<file path="config.mk">
export PLATFORM = ihp-sg13g2
export DESIGN_NAME = tlk2711_dma_rd_arb
export DESIGN_NICKNAME = d
export VERILOG_FILES = /design/src/rtl/tlk2711_pkg.sv /design/src/rtl/tlk2711_rr_pick.sv /design/src/rtl/tlk2711_dma_rd_arb.sv
export SDC_FILE = /design/constraint.sdc
export NUM_CORES = 1
export LEC_CHECK = 0
export ABC_AREA = 1
export BUFFER_PORTS_ARGS = -buffer_cell sg13g2_buf_2
export CORE_ASPECT_RATIO = 0.8
export CORE_MARGIN = 20
export CORE_UTILIZATION = 35
export DETAILED_ROUTE_END_ITERATION = 12
export PLACE_DENSITY = 0.66
export SLEW_MARGIN = 15
export SYNTH_ARGS = -nofsm -noshare
export SYNTH_HDL_FRONTEND = slang
export SYNTH_HIERARCHICAL = 1
export SYNTH_SLANG_ARGS = --single-unit
</file>
<file path="constraint.sdc">
create_clock -name clk -period 1.8 [get_ports clk]
set_input_delay 0 -clock clk [delete_from_list [all_inputs] [get_ports clk]]
set_output_delay 0 -clock clk [all_outputs]
set_load 0.1 [all_outputs]
</file>
<file path="src/rtl/tlk2711_pkg.sv">
// rtl/tlk2711_pkg.sv - shared types and width helpers for the DMA read arbiter
package tlk2711_pkg;

    typedef enum logic [1:0] {
        ST_IDLE  = 2'd0,
        ST_ISSUE = 2'd1,
        ST_WAIT  = 2'd2
    } arb_state_e;

    function automatic int cmd_w(input int dlen_width, input int addr_width);
        return dlen_width + addr_width;
    endfunction

    function automatic int id_w(input int num_req);
        return (num_req <= 2) ? 1 : $clog2(num_req);
    endfunction

endpackage

</file>
<file path="src/rtl/tlk2711_rr_pick.sv">
// rtl/tlk2711_rr_pick.sv - combinational round-robin winner search starting after ptr
module tlk2711_rr_pick
    import tlk2711_pkg::*;
#(
    parameter  int NUM_REQ = 4,
    localparam int ID_W    = id_w(NUM_REQ)
) (
    input  logic [NUM_REQ-1:0] req,
    input  logic [ID_W-1:0]    ptr,
    output logic [ID_W-1:0]    id,
    output logic               valid
);

    localparam logic [ID_W:0] NUM_W  = (ID_W+1)'(NUM_REQ);
    localparam logic [ID_W:0] LAST_W = (ID_W+1)'(NUM_REQ - 1);

    logic [2*NUM_REQ-1:0] req_dbl;
    logic [NUM_REQ-1:0]   req_rot;
    logic [ID_W:0]        start;
    logic [ID_W:0]        offset;
    logic [ID_W:0]        sum;

    // Rotate so the slot after ptr lands at bit 0, find first set, rotate back.
    always_comb begin
        req_dbl = {req, req};
        start   = ({1'b0, ptr} == LAST_W) ? '0 : ({1'b0, ptr} + (ID_W+1)'(1));
        req_rot = req_dbl[start +: NUM_REQ];
        valid   = |req;
        offset  = '0;
        for (int i = NUM_REQ - 1; i >= 0; i--) begin
            if (req_rot[i]) begin
                offset = (ID_W+1)'(i);
            end
        end
        sum = start + offset;
        if (sum >= NUM_W) begin
            sum = sum - NUM_W;
        end
        id = sum[ID_W-1:0];
    end

endmodule

</file>
<file path="src/rtl/tlk2711_dma_rd_arb.sv">
// rtl/tlk2711_dma_rd_arb.sv - round-robin arbiter for the shared DMA read command channel
module tlk2711_dma_rd_arb
    import tlk2711_pkg::*;
#(
    parameter  int NUM_REQ    = 4,
    parameter  int ADDR_WIDTH = 48,
    parameter  int DLEN_WIDTH = 16,
    parameter  int TO_WIDTH   = 24,
    localparam int CMD_W      = cmd_w(DLEN_WIDTH, ADDR_WIDTH),
    localparam int ID_W       = id_w(NUM_REQ)
) (
    input  logic                     clk,
    input  logic                     rst_n,
    input  logic                     i_soft_rst,
    input  logic [NUM_REQ-1:0]       i_req,
    input  logic [NUM_REQ*CMD_W-1:0] i_cmd_data,
    output logic [NUM_REQ-1:0]       o_ack,
    output logic [NUM_REQ-1:0]       o_done,
    output logic                     o_rd_cmd_req,
    output logic [CMD_W-1:0]         o_rd_cmd_data,
    input  logic                     i_rd_cmd_ack,
    input  logic                     i_dma_rd_valid,
    input  logic                     i_dma_rd_ready,
    input  logic                     i_dma_rd_last,
    output logic [ID_W-1:0]          o_grant_id,
    output logic                     o_busy,
    input  logic [TO_WIDTH-1:0]      i_timeout_limit,
    output logic                     o_timeout,
    output logic                     o_timeout_sticky
);

    localparam logic [ID_W-1:0] LAST_ID = ID_W'(NUM_REQ - 1);

    arb_state_e           state_q, state_d;
    logic [ID_W-1:0]      ptr_q, ptr_d;
    logic [ID_W-1:0]      id_q, id_d;
    logic [CMD_W-1:0]     cmd_q, cmd_d;
    logic [TO_WIDTH-1:0]  cnt_q, cnt_d;
    logic [NUM_REQ-1:0]   ack_q, ack_d;
    logic [NUM_REQ-1:0]   done_q, done_d;
    logic                 req_q, req_d;
    logic                 busy_q, busy_d;
    logic                 to_q, to_d;
    logic                 sticky_q, sticky_d;
    logic [ID_W-1:0]      pick_id;
    logic                 pick_valid;
    logic                 wd_hit;
    logic                 done_evt;

    tlk2711_rr_pick #(
        .NUM_REQ(NUM_REQ)
    ) u_pick (
        .req   (i_req),
        .ptr   (ptr_q),
        .id    (pick_id),
        .valid (pick_valid)
    );

    always_comb begin
        state_d  = state_q;
        ptr_d    = ptr_q;
        id_d     = id_q;
        cmd_d    = cmd_q;
        cnt_d    = cnt_q;
        ack_d    = '0;
        done_d   = '0;
        to_d     = 1'b0;
        sticky_d = sticky_q;
        wd_hit   = (i_timeout_limit != '0) && (cnt_q == i_timeout_limit);
        done_evt = i_dma_rd_valid & i_dma_rd_ready & i_dma_rd_last;

        if (i_soft_rst) begin
            state_d = ST_IDLE;
            cnt_d   = '0;
            ptr_d   = LAST_ID;
        end else begin
            case (state_q)
                ST_IDLE: begin
                    if (pick_valid) begin
                        id_d = pick_id;
                        for (int k = 0; k < NUM_REQ; k++) begin
                            if (pick_id == ID_W'(k)) begin
                                cmd_d = i_cmd_data[k*CMD_W +: CMD_W];
                            end
                        end
                        cnt_d   = '0;
                        state_d = ST_ISSUE;
                    end
                end
                ST_ISSUE: begin
                    cnt_d = cnt_q + TO_WIDTH'(1);
                    // Ack outranks a watchdog expiry in the same cycle.
                    if (i_rd_cmd_ack) begin
                        ack_d[id_q] = 1'b1;
                        cnt_d       = '0;
                        state_d     = ST_WAIT;
                    end else if (wd_hit) begin
                        to_d     = 1'b1;
                        sticky_d = 1'b1;
                        ptr_d    = id_q;
                        state_d  = ST_IDLE;
                    end
                end
                ST_WAIT: begin
                    cnt_d = cnt_q + TO_WIDTH'(1);
                    if (done_evt) begin
                        done_d[id_q] = 1'b1;
                        ptr_d        = id_q;
                        state_d      = ST_IDLE;
                    end else if (wd_hit) begin
                        to_d     = 1'b1;
                        sticky_d = 1'b1;
                        ptr_d    = id_q;
                        state_d  = ST_IDLE;
                    end
                end
                default: begin
                    state_d = ST_IDLE;
                end
            endcase
        end

        req_d  = (state_d == ST_ISSUE);
        busy_d = (state_d != ST_IDLE);
    end

    always_ff @(posedge clk or negedge rst_n) begin
        if (!rst_n) begin
            state_q  <= ST_IDLE;
            ptr_q    <= LAST_ID;
            id_q     <= '0;
            cmd_q    <= '0;
            cnt_q    <= '0;
            ack_q    <= '0;
            done_q   <= '0;
            req_q    <= 1'b0;
            busy_q   <= 1'b0;
            to_q     <= 1'b0;
            sticky_q <= 1'b0;
        end else begin
            state_q  <= state_d;
            ptr_q    <= ptr_d;
            id_q     <= id_d;
            cmd_q    <= cmd_d;
            cnt_q    <= cnt_d;
            ack_q    <= ack_d;
            done_q   <= done_d;
            req_q    <= req_d;
            busy_q   <= busy_d;
            to_q     <= to_d;
            sticky_q <= sticky_d;
        end
    end

    assign o_ack            = ack_q;
    assign o_done           = done_q;
    assign o_rd_cmd_req     = req_q;
    assign o_rd_cmd_data    = cmd_q;
    assign o_grant_id       = id_q;
    assign o_busy           = busy_q;
    assign o_timeout        = to_q;
    assign o_timeout_sticky = sticky_q;

endmodule

</file>
* Word-level counts from Yosys, hierarchy flattened
Cells that the tools add are included.
Word-level totals: bits in registers 106, output and inout port bits 78, word-level logic and storage cells 92
Operators by class: magnitude comparators 3, mux-type cells 42, bitwise operators 3, $add $sub $neg 4, shift-type cells 1, reductions and logical operators 16, equality and inequality tests 12
Operator list (number):
- 64-bit 2-to-1 mux | 4
- 24-bit 2-to-1 mux | 3
- 24-bit one-hot mux with 3 select lines | 1
- 2-bit 2-to-1 mux | 14
- 24-bit by 1-bit adder with 24-bit output (second input constant) | 1
- 24-bit equality test | 1
- 4-bit 2-to-1 mux | 6
- 24-bit nonzero test | 1
- 2-bit equality test (second input constant) | 4
- 1-bit 2-to-1 mux | 8
- 4-bit AND reduction | 2
- 4-bit nonzero test | 2
- 8-bit by 4-bit variable part select with 4-bit output | 1
- 2-bit by 1-bit equality test with 1-bit output (second input constant) | 3
- 3-bit inequality test (second input constant) | 2
- 2-bit one-hot mux with 3 select lines | 1
- 2-bit zero test | 2
- 2-bit inequality test (second input constant) | 2
- 1-bit one-hot mux with 2 select lines | 2
- 2-bit one-hot mux with 2 select lines | 1
- 2-bit AND reduction | 2
- 2-bit nonzero test | 2
- 4-bit OR reduction | 1
- 2-bit by 1-bit adder with 3-bit output (second input constant) | 1
- 12 further kinds | 14

* Longest topological paths before layout
Gate-level depths: netlist (run 1).
word-level depth 15, mapped depth 22, gate-level depth less buffers 19

* Modules after synthesis
Netlist (run 1), hierarchy kept.
Modules (own cells, without submodules):
- tlk2711_dma_rd_arb | cells each 941, area each 12083.3 µm², sequential area each 5143.8 µm², times used 1
- tlk2711_rr_pick | cells each 50, area each 428.2 µm², sequential area each 0.0 µm², times used 1

* Worst setup path before layout (run 1)
No wires, ideal clock.
path kind register to register, from reg ptr_q[0], to reg cmd_q[43], in the netlist o_rd_cmd_data[43], path slack 0.088 ns, cell stages (with the launch flop) 20, setup time 0.128 ns, arrival 1.585 ns, path buffers 3, required time 1.672 ns, clock period less this slack 1.712 ns, cell sequence dfrbpq_1 inv_1 buf_8 xnor2_1 nand2_1 nand2_1 nand2b_1 nand2_2 nand2_2 nor2_2 nand2_1 nand2_1 inv_1 nand2_1 buf_1 buf_1 o21ai_1 a21oi_1 nand2_1 a22oi_1
On the way: longest elaborated chain between the ends 14
Ends and longest elaborated chain:
- start: declaration | line tlk2711_dma_rd_arb.sv:35 | logic [ID_W-1:0] ptr_q, ptr_d;
- start signal: assignment | line tlk2711_dma_rd_arb.sv:142 | ptr_q <= ptr_d;
- 2-bit by 1-bit adder with 3-bit output / 2-bit equality test (equally long branches) | line tlk2711_rr_pick.sv:26 | start = ({1'b0, ptr} == LAST_W) ? '0 : ({1'b0, ptr} + (ID_W+1)'(1));
- 3-bit 2-to-1 mux * | line tlk2711_rr_pick.sv:26
- 8-bit by 4-bit variable part select with 4-bit output | line tlk2711_rr_pick.sv:27 | req_rot = req_dbl[start +: NUM_REQ];
- 2-bit 2-to-1 mux (4 in a row) | line tlk2711_rr_pick.sv:31 | if (req_rot[i]) begin
- 3-bit by 2-bit adder with 3-bit output * | line tlk2711_rr_pick.sv:35 | sum = start + offset;
- 3-bit >= comparator / 2-bit by 1-bit subtractor with 2-bit output (equally long branches) | line tlk2711_rr_pick.sv:36, tlk2711_rr_pick.sv:37
- 2-bit 2-to-1 mux * | line tlk2711_rr_pick.sv:36 | if (sum >= NUM_W) begin
- named net pick_id[1] | line tlk2711_dma_rd_arb.sv:45 | logic [ID_W-1:0] pick_id;
- 2-bit by 1-bit equality test with 1-bit output | line tlk2711_dma_rd_arb.sv:82 | if (pick_id == ID_W'(k)) begin
- 64-bit 2-to-1 mux (3 in a row) | line tlk2711_dma_rd_arb.sv:82
- end signal: assignment | line tlk2711_dma_rd_arb.sv:144 | cmd_q <= cmd_d;
- end: declaration | line tlk2711_dma_rd_arb.sv:37 | logic [CMD_W-1:0] cmd_q, cmd_d;
The timed path passes the listed nets; every way through them passes the cells marked *. A chain may end at the register's enable or synchronous reset.

* Final worst setup path (run 1)
from reg ptr_q[0], to reg cmd_q[15], in the netlist o_rd_cmd_data[15]
Same word-level chain as after synthesis.

==> results of run 1 <==
layout by cell type (no fill, tap or decap), drive strengths merged:
cell         instances
inv                117
nand2b              66
xor2                 1
a21oi              137
and2                 1
nand3b               3
nor2               137
nand3               15
nor3                28
o21ai               73
nand4                2
nor2b                9
buf                546
nor4                 1
or2                  1
nand2              155
xnor2               21
dlygate4sd3        139
dfrbpq             105
a22oi               65
flip-flops by register name (all words and copies together), names as in the netlist:
register / flops
o_timeout: 1
ptr_q: 2
o_rd_cmd_data: 64
o_done: 4
o_grant_id: 2
o_timeout_sticky: 1
state_q: 2
o_ack: 4
o_busy: 1
cnt_q: 24
cell usage after synthesis, drive strengths merged, types with 2 or more instances:
master	n
nand2	155
a21oi	137
nor2	137
inv	110
dfrbpq	105
o21ai	73
nand2b	66
a22oi	65
buf	61
nor3	28
xnor2	21
nand3	15
nor2b	9
nand3b	3
nand4	2
power by group through the flow:
stage | logic, W | registers (W) | clock network, W
global placement | 0.00319 | 0.00392 | 0
detailed placement | 0.00322 | 0.00392 | 0
global route | 0.00376 | 0.00394 | 0.00217
floorplan | 0.000683 | 0.00541 | 0
CTS | 0.00342 | 0.00390 | 0.00209
finish | 0.00359 | 0.00390 | 0.00205
timing repair:
action                     4_1_cts  5_1_grt
setup buffers                    7       11
pin swaps                       19       44
setup endpoints to repair       63       64
gates resized for setup         28       93
hold endpoints to repair        72        0
hold buffers                   139        0
worst max-delay path, delay by kind of cell, from the launching register on:
| family | cells | cell delay, ps |
|---|---|---|
| DFF | 1 | 190 |
| AOI/OAI and AO/OA | 3 | 270 |
| and+or+nand+nor | 10 | 540 |
| xor gates and xnor gates | 1 | 170 |
| buffers and inverters | 7 | 570 |
per-layer routing:
metal	share of wire	track usage
Metal3	0.44	0.183
Metal2	0.50	0.269
Metal5	0.0015	0
Metal4	0.064	0.00552
through the flow:
step                cells  setup TNS (ps)  cell area [sq um]  hold WS, ps   util
finish               1622            -661              21000        -19.7  0.598
global route         1622           -8710              21000        -1.34  0.598
CTS                  1612               0              20300        0.175  0.576
detailed placement   1443           -4760              17000          211  0.485
global placement     1440            -538              17000          208  0.484
floorplan             991               0              12500         97.0      -
cell type report:
type / instances / area share
multi-input cells: 715 / 0.310
clock inverters: 7 / 0.00181
inverters: 110 / 0.0300
clock buffers: 17 / 0.0357
flip-flops and latches: 105 / 0.245
repair buffers: 668 / 0.377
cells by family after synthesis:
| family | synth area share |
|---|---|
| AOI/OAI and AO/OA | 0.209 |
| xor gates and xnor gates | 0.0255 |
| buffers and inverters | 0.0872 |
| DFF | 0.411 |
| and+or+nand+nor | 0.268 |
final timing paths:
path                              startpoint                 to  cells past startpoint
min in group asynchronous              rst_n  o_rd_cmd_data[35]                      2
max                                 ptr_q[0]  o_rd_cmd_data[15]                     21
max in group asynchronous              rst_n   o_rd_cmd_data[1]                      4
max reg2reg                         ptr_q[0]  o_rd_cmd_data[15]                     21
min                          i_cmd_data[238]  o_rd_cmd_data[46]                      3
min reg2reg                o_rd_cmd_data[39]  o_rd_cmd_data[39]                      2
==> results.toml, run 1 <==
[outcome]
status = "finished, violations left"
violations = "negative hold slack, max-fanout violations, negative setup slack"

[pwr]
power.switching_w = 0.00340
clock_power_share = 0.215
internal-power_w = 0.00615
p_seq_frac = 0.409
combPwrFrac = 0.376
swShare = 0.356
p_per_area_mw_per_mm2 = 455
ir_worst_vdd_v = 0.0106
power_w = 0.00955
power.leakage_nw = 1090

[global_route]
overflow = 0
grt_pass1_vias = 9315
antenna_found_initial = 0
grt_pass1_wl_mm = 66.7
grt_max_degree = 17
track_usage = 0.112

[clock_tree]
clk_pin_slew_worst_paths_ps = 30
clock_latency_ps = 300
numCtsBuffers = 17
cts_tree = "built"
cts.sink_count = 105
root_buffer = "buf_8"
cts_buffer_depth = 2
htreeDepth = 4

[sta]
setup_viol_count_final = 23
tightestPinTransition_ps = 377
drv_fanout = 1
rsz0062_at_grt = "true"
max_freq_ghz = 0.532
period_minus_slack_ps = 1880
skew_ps = 6.29
hold_violations = 2
finalCritPeriodShare = 1.04
drv_slew = 0
holdWs_ps = -19.7
relSlewSlack = 0.850
setup_ws_ps = -79.7

[floorplan]
die_h_um = 209
start_util = 0.356
core_sq_mm = 0.0351
dieArea_sq_mm = 0.0526
num_rows = 44
nWellTaps = 0
io_pins = 369
fp.dieW_um = 251

[finish]
area_delta_synth_final_pct = 67.8
fillers = 1818
drive_above_1_share = 0.333
antennaDiodeCount = 0
regArea_sq_mm = 0.00515
multiInputGateArea_sq_mm = 0.00652
nets = 1908

[routing]
ant_nets = 0
first_pass_iters = 4
wl_metal2_mm = 24.0
drt_iter0_markers = 647
vias = 9415
wire_per_inst_um = 29.7
viasPerCell = 5.80
wl_mm = 48.2
route.metal4.wl_mm = 3.07
drc_errors = 0
route.metal3.wl_mm = 21.1

[critical_path]
cp.arrival_ps = 2040
startpoint_type = "flip-flop"
critPathKind = "flip-flop to flip-flop"
cp_max_fo = 8
crit_path_max_incr_delay_ps = 190
r2r_slack_ps = -80
crit_path_top_delay_cell = "dfrbpq_2"
cp_cell_sequence = "inv_4 > xnor2_1 > buf_1 > nand2_1 > nand2_1 > nand2_2 > nand2_2 > nor2_2 > nand2_2 > nand2_2 > inv_2 > nand2_2 > buf_8 > buf_8 > buf_16 > buf_1 > nand2b_1 > o21ai_1 > a21oi_2 > nand2_2 > a22oi_1"
end_kind = "flip-flop"
crit_required_ps = 1960
cpMostUsedCell = "nand2_2"

[placed_design]
hpwl_mm = 35.0
gp_congestion = 0.658
port_buffers = 368
post-place-ws_ps = -239

[synth]
synth_flop_cell = "dfrbpq_1"
yosys.area.top_type = "dfrbpq_1"
syn-num-nets = 1282
yosys-top-cells-area = "dfrbpq_1 41%, a21oi_1 9.9%, nand2_1 8.6%, nor2_1 7.7%, a22oi_1 5.6%"
yosysSeqAreaShare = 0.411
syn_inst = 991
yosysTopAreaCellShare = 0.411
ys_ff_latch = 105
avgSynthCellArea_sq_um = 12.6
synth_cell_types = 26
synthesis.area_sq_mm = 0.0125
yosysWarnings = 4

[worst_hold_path]
hp-class = "primary input to flip-flop"

[job]
drv_cap = 0
No activity file was read; power rests on OpenSTA's default activity.
==> inputs of run 2 (changes only) <==
==> constraint.sdc (replaced) <==
create_clock -name clk -period 1.8 [get_ports clk]
set_input_delay 0.09 -clock clk [delete_from_list [all_inputs] [get_ports clk]]
set_output_delay 0.09 -clock clk [all_outputs]
set_load 0.1 [all_outputs]
==> run 2 against run 1 <==
Net effect:
- the run ends with max-fanout violations, negative setup slack unresolved
- clock skew rose by 8.3 ps
- register-to-register slack barely moved
- die area did not move
- wire length fell by 13%
- combinational power fell by 6.1%
- non-clock buffer count fell by 89
- sequential power barely moved
- sequential share of layout area rose by 2.2 points
- cell area fell by 8.1%
- clock power barely moved
- via count fell by 9.6%
- largest cell class is now multi-input gates
==> results.toml, run 2 (synthesis results as in run 1) <==
[critical_path]
crit_path_end = "o_rd_cmd_data[9]"
crit_required_ps = 1970
crit_path_top_delay_cell = "dfrbpq_2"
critPathKind = "flip-flop to flip-flop"
end_kind = "flip-flop"
cp.arrival_ps = 2050
r2r-start = "ptr_q[0]"
crit_path_max_incr_delay_ps = 190
ff2ff_path_depth = 22
r2r-end = "o_rd_cmd_data[9]"
startpoint_type = "flip-flop"
r2r_slack_ps = -80
cp_max_fo = 8
startpoint = "ptr_q[0]"
cpMostUsedCell = "nand2_2"
cp_cell_sequence = "inv_4 > buf_4 > nand2_1 > nand2_2 > nand2_1 > nand2_2 > nand2_2 > nand3_1 > buf_2 > a21oi_2 > nand2_2 > nand2_2 > inv_2 > nand2_2 > buf_8 > buf_1 > buf_8 > buf_2 > o21ai_1 > a21oi_1 > nand2_1 > a22oi_1"

[global_route]
antenna_found_initial = 0
grt_pass1_vias = 8829
track_usage = 0.101
grt_max_degree = 17
grt_use_metal2 = 0.220
overflow = 0
grt_pass1_wl_mm = 60.6
grt_busiest_layer = "Metal2"
use_metal3 = 0.186
grt.metal4_usage = 0.00138

[placed_design]
port_buffers = 368
placed_cell_area_sq_mm = 0.0168
post-place-ws_ps = -213
hpwl_mm = 34.9
gp_congestion = 0.663

[outcome]
violations = "max-fanout violations, negative setup slack"
status = "finished, violations left"

[sta]
rsz0062_at_grt = "true"
relSlewSlack = 0.849
tightestPinTransition_ps = 378
hold_violations = 0
tns_ps = -1370
setup_ws_ps = -81.2
period_minus_slack_ps = 1880
drv_slew = 0
holdWs_ps = 16.4
drv_fanout = 1
skew_ps = 14.6
max_freq_ghz = 0.532
finalCritPeriodShare = 1.05
setup_viol_count_final = 43

[clock_tree]
clock_latency_ps = 310
clk_pin_slew_worst_paths_ps = 30
cts_tree = "built"
cts.sink_count = 105
numCtsBuffers = 17
cts_buffer_depth = 2
htreeDepth = 4
root_buffer = "buf_8"

[pwr]
clock_power_share = 0.220
p_per_area_mw_per_mm2 = 483
p_seq_frac = 0.418
combPwrFrac = 0.362
ir_worst_vdd_v = 0.00706
internal-power_w = 0.00600
power.switching_w = 0.00331
swShare = 0.355
power.leakage_nw = 1130

[finish]
area_delta_synth_final_pct = 54.2
antennaDiodeCount = 0
drive_above_1_share = 0.356
final_area_sq_mm = 0.0193
final_cell_mix = "405 x buf_2, 128 x nor2_1, 127 x nand2_1"
fillers = 2058
final_common_cell = "buf_2"
nets = 1819
largest_reg_flops = 64

[floorplan]
fp.dieW_um = 251
die_h_um = 209
start_util = 0.356
num_rows = 44
core_sq_mm = 0.0351
io_pins = 369
nWellTaps = 0
dieArea_sq_mm = 0.0526

[routing]
wire_per_inst_um = 27.5
drc_errors = 0
wl_mm = 42.1
drt_iter0_markers = 413
vias = 8515
first_pass_iters = 5
viasPerCell = 5.55
ant_nets = 0

[job]
drv_cap = 0

[worst_hold_path]
hp-class = "primary input to flip-flop"
[run 2: cell types whose count changed in the layout (fill, tap and decap cells not counted), sizes merged]
cell | before | now
dlygate4sd3 | 139 | 56
buf | 546 | 540
[run 2: worst min path at each step]
stage          slack (ps)              start                end  cells after the start
2_1_floorplan         190              rst_n           cnt_q[0]                      0
3_3_place_gp          280  o_rd_cmd_data[31]  o_rd_cmd_data[31]                      2
3_5_place_dp          290           ptr_q[1]           ptr_q[1]                      2
4_1_cts               0.2    i_cmd_data[245]  o_rd_cmd_data[53]                      3
5_1_grt                 5    i_cmd_data[195]   o_rd_cmd_data[3]                      3
6_report               20    i_cmd_data[251]  o_rd_cmd_data[59]                      3
[run 2: power groups by stage]
stage / combinational (W) / clock, W / sequential [W]
6_report: 0.00337 / 0.00205 / 0.00390
3_5_place_dp: 0.00319 / 0 / 0.00391
2_1_floorplan: 0.000683 / 0 / 0.00541
4_1_cts: 0.00327 / 0.00209 / 0.00390
3_3_place_gp: 0.00316 / 0 / 0.00392
5_1_grt: 0.00353 / 0.00219 / 0.00393
[run 2: layout make-up]
type	count	area (sq um)	share of cell area
flip-flops and latches	105	5150	0.267
clock inverters	7	38.1	0.00198
repair buffers	579	6230	0.323
clock buffers	17	749	0.0388
multi-input cells	715	6500	0.337
inverters	110	626	0.0324
[run 2: critical path: cells and delay by family (launching register included)]
kind / cells / cell delay [ps]
AOI/OAI and AO/OA: 4 / 300
DFF: 1 / 190
and+or+nand+nor: 10 / 580
buffers and inverters: 8 / 670
[run 2: metrics by stage]
step,std cells,power [W],utilization
after floorplan,991,0.00609,-
after global placement,1435,0.00708,0.479
after detailed placement,1436,0.00710,0.479
after CTS,1519,0.00926,0.530
after global routing,1533,0.00965,0.549
final,1533,0.00931,0.549
[run 2: metal layers]
| metal | share of wire | routed length (um) |
|---|---|---|
| Metal2 | 0.48 | 20300 |
| Metal3 | 0.49 | 20700 |
| Metal4 | 0.025 | 1060 |
| Metal5 | 0.00014 | 6 |
[run 2: repair_timing]
action	4_1_cts	5_1_grt
pin swaps	10	23
resized for setup	23	92
setup endpoints to repair	64	64
setup buffers	3	14
hold buffers	56	0
endpoints found under the hold margin	56	0
